<file path="src/rtl/mem_arbiter.sv">
`default_nettype none
// ============================================================================
//  Module   : mem_arbiter
//  Purpose  : Two-port round-robin arbiter and wait-state sequencer for the
//             shared instruction/data memory (port 0 = CPU, port 1 = DMA).
//  Revision : 1.0  initial release
// ============================================================================
module mem_arbiter #(
    parameter int LAT = 1,
    parameter int AW  = 12,
    parameter int DW  = 16
) (
    input  logic          clk,
    input  logic          rst,
    input  logic          req0,
    input  logic          req1,
    input  logic          we0,
    input  logic          we1,
    input  logic [AW-1:0] addr0,
    input  logic [AW-1:0] addr1,
    input  logic [DW-1:0] wdata0,
    input  logic [DW-1:0] wdata1,
    output logic          ack0,
    output logic          ack1,
    output logic [DW-1:0] rdata0,
    output logic [DW-1:0] rdata1,
    output logic          busy,
    output logic [AW-1:0] memAddress,
    output logic [DW-1:0] memWriteData,
    output logic          MemRead,
    output logic          MemWrite,
    input  logic [DW-1:0] memReadData
);

    typedef enum logic [1:0] {
        S_IDLE   = 2'd0,
        S_ACCESS = 2'd1,
        S_DONE   = 2'd2
    } state_t;

    // Access counter preload; ACCESS lasts LAT cycles ending when it hits 0.
    localparam logic [3:0] C_CNT_INIT = 4'(LAT - 1);

    state_t          r_state;
    state_t          w_state_nxt;
    logic [3:0]      r_cnt;
    logic            r_last;
    logic            r_cur;
    logic            r_we;
    logic [AW-1:0]   r_addr;
    logic [DW-1:0]   r_wdata;
    logic [DW-1:0]   r_rdata0;
    logic [DW-1:0]   r_rdata1;
    logic            w_grant;
    logic            w_start;
    logic            w_last_beat;

    // Round-robin pick: a lone requester wins, a tie goes to the port that
    // was not granted last time.
    always_comb begin
        w_grant = 1'b0;
        if (req0 && req1) begin
            w_grant = ~r_last;
        end else if (req1) begin
            w_grant = 1'b1;
        end
    end

    assign w_start     = (r_state == S_IDLE) && (req0 || req1);
    assign w_last_beat = (r_state == S_ACCESS) && (r_cnt == 4'd0);

    // FSM state register.
    always_ff @(posedge clk or negedge rst) begin
        if (!rst) begin
            r_state <= S_IDLE;
        end else begin
            r_state <= w_state_nxt;
        end
    end

    // Next-state logic and outputs decoded purely from registered state, so
    // no request input ever reaches the memory bus combinationally.
    always_comb begin
        w_state_nxt  = r_state;
        busy         = 1'b0;
        ack0         = 1'b0;
        ack1         = 1'b0;
        memAddress   = '0;
        memWriteData = '0;
        MemRead      = 1'b0;
        MemWrite     = 1'b0;
        case (r_state)
            S_IDLE: begin
                if (req0 || req1) begin
                    w_state_nxt = S_ACCESS;
                end
            end
            S_ACCESS: begin
                busy         = 1'b1;
                memAddress   = r_addr;
                memWriteData = r_we ? r_wdata : '0;
                MemRead      = ~r_we;
                MemWrite     = r_we;
                if (r_cnt == 4'd0) begin
                    w_state_nxt = S_DONE;
                end
            end
            S_DONE: begin
                busy        = 1'b1;
                ack0        = ~r_cur;
                ack1        = r_cur;
                w_state_nxt = S_IDLE;
            end
            default: begin
                w_state_nxt = S_IDLE;
            end
        endcase
    end

    // Request capture, wait-state counter and round-robin history.
    always_ff @(posedge clk or negedge rst) begin
        if (!rst) begin
            r_cnt   <= 4'd0;
            r_last  <= 1'b1;
            r_cur   <= 1'b0;
            r_we    <= 1'b0;
            r_addr  <= '0;
            r_wdata <= '0;
        end else if (w_start) begin
            r_cnt   <= C_CNT_INIT;
            r_last  <= w_grant;
            r_cur   <= w_grant;
            r_we    <= w_grant ? we1    : we0;
            r_addr  <= w_grant ? addr1  : addr0;
            r_wdata <= w_grant ? wdata1 : wdata0;
        end else if ((r_state == S_ACCESS) && (r_cnt != 4'd0)) begin
            r_cnt <= r_cnt - 4'd1;
        end
    end

    // Read-data return registers; only a completing read of that port updates.
    always_ff @(posedge clk or negedge rst) begin
        if (!rst) begin
            r_rdata0 <= '0;
            r_rdata1 <= '0;
        end else if (w_last_beat && !r_we) begin
            if (r_cur) begin
                r_rdata1 <= memReadData;
            end else begin
                r_rdata0 <= memReadData;
            end
        end
    end

    assign rdata0 = r_rdata0;
    assign rdata1 = r_rdata1;

endmodule
`default_nettype wire

</file>
<file path="config.mk">
export PLATFORM = asap7
export DESIGN_NAME = mem_arbiter
export DESIGN_NICKNAME = d
export VERILOG_FILES = /design/src/rtl/mem_arbiter.sv
export SDC_FILE = /design/constraint.sdc
export NUM_CORES = 1
export LEC_CHECK = 0
export ABC_AREA = 1
export BUFFER_PORTS_ARGS = -buffer_cell BUFx2_ASAP7_75t_R
export CAP_MARGIN = 0
export CORE_UTILIZATION = 30
export CORNER = TC
export DETAILED_ROUTE_END_ITERATION = 7
export GPL_TIMING_DRIVEN = 0
export PLACE_DENSITY_LB_ADDON = 0.2
export SYNTH_ARGS = -nofsm -noshare
export SYNTH_HDL_FRONTEND = slang
export SYNTH_SLANG_ARGS = --single-unit
</file>
<file path="constraint.sdc">
# times in ps, capacitances in fF
create_clock -name clk -period 600 [get_ports clk]
set_input_delay 60 -clock clk [delete_from_list [all_inputs] [get_ports clk]]
set_output_delay 60 -clock clk [all_outputs]
set_load 0.5 [all_outputs]
</file>
==> results.txt, run 1 <==
The number of nets with antenna violations after routing is 0. The buffer levels on the longest clock path came out at 2. The core utilization of the finished layout is 40.05%. Setup violations remaining at the end of the flow were counted as 0. The post-detailed-routing wire length came out at 1.372 mm. Sorting the synthesized cells by how often they occur yields 69 x DFFASRHQNx1, 68 x NOR2x1, 56 x INVx1. The overall routing resource usage is ~6.6%. Setup repair after global routing left no endpoint under its margin.

The tree is rooted in a BUFx4. The post-route non-filler standard cell count came out at around 730. In the post-synthesis netlist, the biggest area contributors are DFFASRHQNx1 43%, NOR2x2 10%, NOR2x1 9.9%. For this design the top-level I/O count stands at 143. The number of distinct standard cells referenced by the synthesized netlist came out at 25. The synthesized area per cell is 0.1501 sq um. The worst path required time is 540 ps. The biggest area consumer among synthesized cells is DFFASRHQNx1.

The highest net fanout along the worst path is 10. The clock period could shrink to 359.3 ps. The number of warnings reported in the yosys synthesis log came out at 1.

The maximum achievable frequency came out at 2783 MHz. The number of detailed-routing iterations run before antenna repair came out at 3. The routability congestion estimate from global placement came out at between 0.5 and 0.6. Adding up every negative setup slack in the final design gives 0 ps. The final number of max-transition violations was 0. VDD sags by at most roughly 2.3 mV. The half-perimeter wire length after placement is between 1 and 1.5 mm. The clock-pin slew of the registers on the worst-case setup and hold paths came out at 24 ps. The wire length of the first global-routing pass is 2.176 mm. Port buffering added 142 buffers. The part of the cycle the worst path needs is ~60%. The ratio of cells with drive above 1 in the final layout is about two fifths. The slew of the pin with the lowest slew margin is 91.94 ps.

The H-tree depth is 3. After layout, the worst setup slack is between 200 and 250 ps. The number of buffers added by the clock tree synthesis step is 9. The detailed-route wire length per cell came out at 1.869 um.

Synthesis produced a netlist whose cell count is 401. The post-synthesis cell area is ~60 sq um. The worst hold-check slack came out at 13.69 ps. The area growth from synthesis to layout is 31.69%.

The total inserted antenna cells is 0. The flow ran to the end, and the final reports show no timing, DRC or antenna violations. The final count of hold timing violations came out at 0. The flip-flop and latch count after synthesis is 69. STA classifies the critical path startpoint as a flop. The number of placed instances, taps included, is 717. The clock network latency to the later pin of the worst-skew pair came out at 63 ps. Data arrives at the worst endpoint at 299 ps. The share of synthesized registers carrying an async set or reset is 100.0%. The floorplan row count is 52. The worst slew margin relative to its limit came out at 71.27%. The net total in the final layout came out at ~700. The final global-route overflow total came out at 0. The floorplan step set the die height to 16.16 um.

The total via count after detailed routing is 4283. The placeable core region came out at 197.9 sq um. The sequential fraction of the synthesis area is between 40 and 50%. The start-to-end type of the worst setup path is flop to primary output.

The total power density per cell area is between 10000 and 15000 nW/um^2. The leading cell type by number of instances after synthesis is DFFASRHQNx1. The initial utilization of the core area, before any placement, comes to between 30% and 40%. Summing internal, switching and leakage power gives roughly 0.83 mW.

TritonCTS built the clock tree. The tool flagged a number of max-cap violations equal to 0. The reported leakage power came out at ~53 nW.

After detailed routing, the number of remaining DRC violations is 0. The cell area after placement came out at 77.19 sq um. The die outline width is 16.16 um. The number of DRC markers in iteration 0 came out at 44.

The clock arrives with 3.823 ps of skew. The path class of the lowest-slack min-delay path is input pin to flop. The routed via count divided by cell count is 5.835. The most common flop cell mapped by yosys is DFFASRHQNx1. The area share of the leading cell type in the synthesized netlist is 43.46%. Summing all non-filler instances in the final layout gives an area of 79.26 sq um. The clock sink count is 69. The via count of the first global-routing pass came out at 4328. The die footprint came out at about 260 sq um. The post-cts resize count is 0. Entering global routing, the biggest net connects 29 pins. OpenSTA, run right after detailed placement, puts the worst setup slack at 310.1 ps. The worst setup path is captured at a primary output.
[timing repair]
| item | 4_1_cts | 5_1_grt |
|---|---|---|
| setup endpoints to repair | 0 | 0 |
| endpoints found under the hold margin | 0 | 2 |
| hold buffers | 0 | 1 |
| setup buffers | 0 | 0 |
[final cells by class]
| cell class | instances | area (sq um) |
|---|---|---|
| plain buffers | 26 | 2.916 |
| clock buffers | 13 | 1.735 |
| clock inverters | 3 | 0.2624 |
| fillers | 1039 | 118.6 |
| inverters | 60 | 2.726 |
| multi-input cells | 245 | 28.34 |
| flip-flops and latches | 69 | 26.16 |
| well taps | 104 | 3.033 |
| tie cells | 69 | 3.018 |
| repair buffers | 145 | 11.07 |
[per-layer routing]
metal | vias up | wire, um | part of all wire, % | track usage (%)
M4 | 99 | 88 | 6.4 | 1.927
M2 | 2309 | 532 | 39 | 14.40
M1 | 1651 | - | - | -
M3 | 224 | 647 | 47 | 12.58
M6 | 0 | 0 | 0 | 0
M7 | - | 0 | 0 | 0
M5 | 0 | 103 | 7.5 | 3.708
[state kept, by name (all words and copies together) (netlist names)]
register,count
r_wdata,16
rdata0,16
rdata1,16
r_addr,12
r_cnt,4
r_state,2
r_cur,1
r_last,1
r_we,1
[critical path: stages, from the launching register on]
cell,delay (ps)
DFFASRHQNx1,92
NAND2x1,47
BUFx2,52
NOR2x1,20
BUFx2,22
[worst paths after layout]
| path | slack (ps) | start | to | cells after the start |
|---|---|---|---|---|
| worst max-delay path | 241 | r_state[1] | memAddress[4] | 4 |
| worst min-delay path | 14 | addr1[6] | r_addr[6] | 3 |
| worst max register to register | 334 | r_we | rdata1[14] | 6 |
| worst min register to register | 57 | r_wdata[12] | r_wdata[12] | 1 |
| max in group asynchronous | 459 | rst | r_last | 4 |
| min in group asynchronous | 18 | rst | rdata0[1] | 2 |
[report_power, final]
group          internal, mW  switching, mW
combinational         0.190          0.262
sequential            0.233         0.0389
clock                0.0570         0.0517
total                 0.481          0.353
[cell families (layout without fill, tap and decap cells)]
group,after synthesis,count (layout),synth area share [%]
xor gates and xnor gates,1,1,0.2665
AOI/OAI and AO/OA,101,101,20.76
other,1,69,0.07267
DFF,69,69,43.46
and+or+nand+nor,143,143,26.07
buffers and inverters,86,247,9.375
[cells in the final DEF (no fill, tap or decap), drive strengths merged]
cell / Yosys / final
OAI21: 30 / 30
AOI21: 34 / 34
DFFASRHQN: 69 / 69
OAI22: 29 / 29
NAND3: 2 / 2
OA21: 1 / 1
AO21: 6 / 6
AOI211: 1 / 1
NOR2: 110 / 110
BUF: 26 / 184
AND2: 1 / 1
INV: 60 / 63
XOR2: 1 / 1
NAND2: 7 / 7
NOR3: 1 / 1
AND3: 22 / 22
TIEHI: 1 / 69
Power figures use the tool's default switching activity.
==> run 2: changes to the inputs <==
==> constraint.sdc (replaced) <==
# times in ps, capacitances in fF
create_clock -name clk -period 290 [get_ports clk]
set_input_delay 29 -clock clk [delete_from_list [all_inputs] [get_ports clk]]
set_output_delay 29 -clock clk [all_outputs]
set_load 0.5 [all_outputs]
==> results.txt, run 2 (synthesis results as in run 1) <==
The run finished with clean final reports. The maximum resistive drop on vdd is between 4 and 5 mV. The worst hold-check slack came out at 3.266 ps.

Setup violations remaining at the end of the flow were counted as 0. The worst path arrival time came out at ~340 ps. After detailed routing, the M3 layer carries about 710 um of wire. The total power density per cell area is roughly 21000 nW/um^2. The part of the cycle the worst path needs came out at 99.56%. The critical path is of the flop to flop type. The maximum number of pins on one net before global-route repair came out at 29. Power comes to 1.877 mW.

Setup repair after global routing could not meet its margin everywhere. The path with the worst hold slack has its endpoint at r_wdata[6]. The number of DRC violations after detailed routing is 0. Dividing the detail-routed via count by the number of cells gives 5.490.

The total via count after detailed routing is 4831. The internal portion of total power is 1.108 mW. The final count of hold timing violations was 0. The worst hold path begins at wdata0[6]. The starting density of the core is 30.42%. The path class of the lowest-slack min-delay path is input pin to flop.

The slew of the pin with the lowest slew margin came out at 80.73 ps. The number of buffers added by the clock tree synthesis step came out at 9. The H-tree depth came out at 3. The via count of the first global-routing pass is ~5000. The critical path starts at r_state[1]. The floorplan row count came out at 52. The total area inside the core boundary comes to 197.9 sq um. The capturing point of the worst reg2reg path is r_wdata[12]. The clock-pin slew of the registers on the worst-case setup and hold paths is 24 ps. The clock sink count came out at between 60 and 70.

The clock network latency to the later pin of the worst-skew pair is 63 ps. Measured in cells, the most critical reg-to-reg path has a length of 9. The net switching fraction of the power came out at 41.00%. Setup slack on the worst reg-to-reg path comes out at between 1 and 1.5 ps. After detailed routing, the total wire length is 1.460 mm. The number of placed I/O pins came out at 143. In the post-route analysis, the smallest setup slack over all paths is 1.266 ps. The number of input and output port buffers inserted came out at 142. The power share of the combinational group is 58.2%.

The reported net switching power is 0.7696 mW. STA classifies the critical path endpoint as a flop. The worst setup skew after layout is 3.903 ps. Before antenna repair, the detailed router went through 3 iterations. Based on the critical path, the design can be clocked at up to 3463 MHz. The clock network fraction of design power came out at 12.0%. STA classifies the critical path startpoint as a flop. The ratio of cells with drive above 1 in the final layout is 50.13%.

The overall routing resource usage is under 10%. The congestion estimate from routability-driven global placement came to approximately 0.56. In this run the static leakage power is 64.57 nW. The final number of max-transition violations is 0. The M4 routed wirelength came out at 98 um. The final global-route overflow total came out at 0.

The depth of the worst hold-timing path came out at 4. The die footprint is 261.3 sq um. The top cell types in the final layout, fill and taps aside, are 286 x BUFx2, 69 x DFFASRHQNx1, 69 x TIEHIx1. The area growth from synthesis to layout is 50.90%.

The final critical-path required period came out at between 200 and 300 ps. The floorplan step set the die width to 16.16 um. Data on the critical path is required at its endpoint by between 300 and 400 ps.

The most common cell after layout, fill and taps aside is BUFx2. The net count of the finished layout is ~850. The worst register-to-register path begins at r_state[1]. 0 antenna diodes ended up in the layout. The wire length of the first global-routing pass came out at 2.356 mm. The number of DRC markers in iteration 0 came out at 55. Detailed placement ended at an HPWL of 1.074 mm. The highest net fanout along the worst path is 10. The worst slew margin relative to its limit is between 70% and 80%. For this block, wires on M2 add up to about 550 um.

The register share of total power is 29.7%. The detailed-route wire length per cell came out at 1.659 um. The tool flagged a number of max-cap violations equal to 0. The vertical extent of the die came out at 16.16 um. The number of nets with antenna violations after routing is 0. The TritonCTS clock tree is built.

The cell sitting at the root of the clock tree is a BUFx4. The worst slack after detailed placement is 28.16 ps. The buffer levels on the longest clock path came out at 2.
[run 2: cell count changes in the layout (fill, tap and decap cells not counted), moves of 2 or more]
cell    change
BUFx4f      +2
BUFx6f      +2
BUFx2     +131
BUFx3      +10
[run 2: metal layers]
layer  global-route usage, %  vias to the layer above
M6                         0                        0
M3                     14.28                      225
M2                     14.88                     2558
M7                         0                        -
M1                         -                     1943
M5                     3.584                        2
M4                     1.987                      103
[run 2: worst max-delay path, cell delays in order, from the launching register on]
cell	delay [ps]
DFFASRHQNx1	73
BUFx3	29
BUFx3	22
NAND2x2	12
AOI21x1	13
BUFx3	26
BUFx3	38
OAI21x1	20
OAI22x1	14
BUFx2	22
[run 2: how the worst max path moves through the flow]
stage                                 end
after detailed placement       rdata1[13]
after CTS                 memWriteData[6]
after global placement         rdata1[13]
after global routing            r_addr[5]
after floorplan                 rdata1[5]
final                         r_wdata[12]
[run 2: layout make-up]
| cell class | count | area [sq um] |
|---|---|---|
| fillers | 1031 | 107.1 |
| multi-input cells | 245 | 28.46 |
| flip-flops and latches | 69 | 26.16 |
| repair buffers | 291 | 21.86 |
| plain buffers | 26 | 3.310 |
| well taps | 104 | 3.033 |
| tie cells | 69 | 3.018 |
| inverters | 60 | 2.989 |
| clock buffers | 13 | 1.735 |
| clock inverters | 3 | 0.2624 |
[run 2: power by group through the flow]
stage	sequential, mW	clock [mW]	combinational (mW)
final	0.558	0.226	1.09
after global routing	0.565	0.240	1.16
after CTS	0.560	0.231	1.07
after detailed placement	0.573	0	0.947
after global placement	0.572	0	0.938
after floorplan	0.564	0	0.716
[run 2: metrics by stage]
stage                     util (%)  instances  cell area [sq um]  TNS (ps)
final                        45.90        880              90.82         0
after global routing         45.90        880              90.82    -72.88
after CTS                    45.17        867              89.39    -2.809
after detailed placement     39.01        717              77.19         0
after global placement       38.68        715              76.55         0
after floorplan                  -        469              63.16         0
[run 2: repair_timing]
action                                  in CTS  in global routing
endpoints found under the setup margin      28                 44
pin swaps                                    0                  1
hold buffers                               131                  8
cloned                                       0                  1
endpoints found under the hold margin       78                 10
gates resized for setup                     13                 12
setup buffers                                3                  4
==> run 3: changes to the inputs <==
--- a/config.mk
+++ b/config.mk
@@ -8,11 +8,12 @@
 export ABC_AREA = 1
 export BUFFER_PORTS_ARGS = -buffer_cell BUFx2_ASAP7_75t_R
 export CAP_MARGIN = 0
-export CORE_UTILIZATION = 30
+export CORE_UTILIZATION = 48
 export CORNER = TC
 export DETAILED_ROUTE_END_ITERATION = 7
 export GPL_TIMING_DRIVEN = 0
 export PLACE_DENSITY_LB_ADDON = 0.2
+export SLEW_MARGIN = 20
 export SYNTH_ARGS = -nofsm -noshare
 export SYNTH_HDL_FRONTEND = slang
 export SYNTH_SLANG_ARGS = --single-unit
==> results.txt, run 3 (synthesis results as in run 1) <==
The flow ran to the end, and the final reports show no timing, DRC or antenna violations. The final number of max-transition violations is 0. The initialized floorplan defines 41 standard-cell rows. The die outline width is ~13 um. The worst pin sits at a relative slew slack of roughly 28%. The buffer levels on the longest clock path came out at 2. The total via count after detailed routing came out at 4747. The count of buffers added on input and output ports is 142. The worst setup path is launched from a flop. The clock network latency to the later pin of the worst-skew pair is 62 ps. The clock sink count came out at 69.

In this run the most critical hold path is launched from wdata0[4]. The tree is rooted in a BUFx4. The total inserted antenna cells is 0. The placeable core region came out at between 100 and 150 sq um. Detailed placement finished with a half-perimeter wire length of 1.000 mm. The maximum resistive drop on vdd is slightly above 10 mV. TritonCTS built the clock tree. The H-tree depth came out at 3. The number of DRC markers in iteration 0 came out at 85.

The most common cell after layout, fill and taps aside is BUFx2. The min-delay analysis places its worst path in the category input pin to flop. The reported leakage power came out at 58.72 nW. The slew of the pin with the lowest slew margin came out at 229.2 ps.

The number of DRC violations after detailed routing came out at 0. The final setup TNS came out at 0 ps. The number of max-cap violations came out at 0. The post-detailed-routing wire length came out at between 1 and 1.5 mm. The worst path arrival time is ~250 ps. The slowest cell on the critical path is DFFASRHQNx1. Setup repair after global routing left no endpoint under its margin. The vertical extent of the die is roughly 13 um. Tracing the worst setup path back leads to its startpoint at r_we.

On the final layout, the worst hold slack is 3.717 ps. Walking the worst path, the cells encountered are INVx3 > BUFx2 > AND3x1 > BUFx2. The clock-pin slew of the registers on the worst-case setup and hold paths came out at 22 ps. Counting the buffers created by CTS gives 9. The number of placed I/O pins is 143.

The library cells used most frequently in the layout, excluding fill and tap cells, are 227 x BUFx2, 69 x DFFASRHQNx1, 69 x TIEHIx1. The part of the cycle the worst path needs is 96.38%. The first global-routing pass estimated ~2.2 mm of wire. The final critical-path required period came out at 279.5 ps. From synthesis to final layout, the design area changed by 40.70%. On the critical path the largest part of the delay comes from buffers and inverters. In the routed layout, each cell is associated on average with a via count of 5.979. The ratio of cells with drive above 1 in the final layout is 45.65%.

The first detailed-routing pass took 3 iterations. Dividing the detail-routed wire length by the instance count gives roughly 1.7 um. The delay of the slowest cell on the worst path is 73 ps. Entering global routing, the biggest net connects 70 pins. The count of fill cells added during filler insertion came out at 692. Across every metal layer, demand over resource in global routing totals a little under 10%. The final setup violation count came out at 0. The starting density of the core is about half.

The worst flop-to-flop path startpoint is r_state[1]. The routability congestion estimate from global placement came out at 0.5401. The critical path buffer and inverter count is 3.

The final global-route overflow total came out at 0. The die footprint came out at 174.2 sq um. The most numerous cell type found on the critical path is BUFx2. The number of nets with antenna violations after routing came out at 0. The total power density per cell area is 21700 nW/um^2. The final count of hold timing violations came to 0.

The critical path is of the flop to primary output type. The worst path required time came out at between 200 and 300 ps. The maximum achievable frequency came out at 3578 MHz.

Of all nets on the critical path, the largest fanout is 10. Clock skew on the completed layout was measured at around 3.6 ps. The via count of the first global-routing pass came out at 4785. The worst setup path is captured at a primary output. The net total in the final layout is roughly 790.
run 3: repair_timing:
item                                    CTS  global route
hold buffers                             74             2
endpoints found under the hold margin    61             3
endpoints found under the setup margin   27            28
gates cloned                              0             0
gates resized for setup                  10            12
setup buffers                             2             7
run 3: layer usage:
metal  wire (um)  up-vias  global-route usage (%)
M2           504     2533                   21.53
M5            77        0                   3.936
M3           661      308                   20.00
M4           122       91                   3.209
M6             0        0                       0
M1             -     1815                       -
M7             0        -                       0
run 3: layout make-up:
type | instances | area, sq um | share of cell area [%]
Buffer | 26 | 3.295 | 3.891
Timing Repair Buffer | 227 | 16.69 | 19.71
Multi-Input combinational cell | 245 | 28.46 | 33.61
Sequential cell | 69 | 26.16 | 30.89
Clock inverter | 3 | 0.2333 | 0.2755
Tap cell | 82 | 2.391 | 2.824
Inverter | 60 | 3.018 | 3.564
Tie cell | 69 | 3.018 | 3.564
Clock buffer | 13 | 1.414 | 1.670
run 3: worst paths after layout:
path,depth (start not counted),end,slack (ps)
worst max-delay path,4,memWriteData[13],10
worst min-delay path,4,r_wdata[4],4
worst max register to register,7,r_wdata[11],14
worst min register to register,3,rdata1[3],69
max in group asynchronous,2,r_last,171
min in group asynchronous,2,rdata1[1],9
run 3: tightest hold or removal path, cell delays in order:
cell	delay, ps
BUFx2	16
OAI21x1	12
OAI22x1	8
BUFx2	18
run 3: stage by stage:
step	setup slack (ps)	std cells	total power [mW]	cell area [sq um]	utilization, %
2_1_floorplan	52.44	469	1.280	63.16	-
3_3_place_gp	33.18	693	1.498	75.90	61.64
3_5_place_dp	29.73	693	1.514	75.92	61.65
4_1_cts	-2.224	785	1.809	83.44	67.76
5_1_grt	2.475	794	1.914	84.68	68.77
6_report	10.50	794	1.837	84.68	68.77
run 3: report_power, final:
part / switching [mW] / leakage, nW / internal [mW]
Clock: 0.100 / 1.94 / 0.0897
Combinational: 0.586 / 44.5 / 0.500
Sequential: 0.0772 / 12.3 / 0.483
Total: 0.764 / 58.7 / 1.07
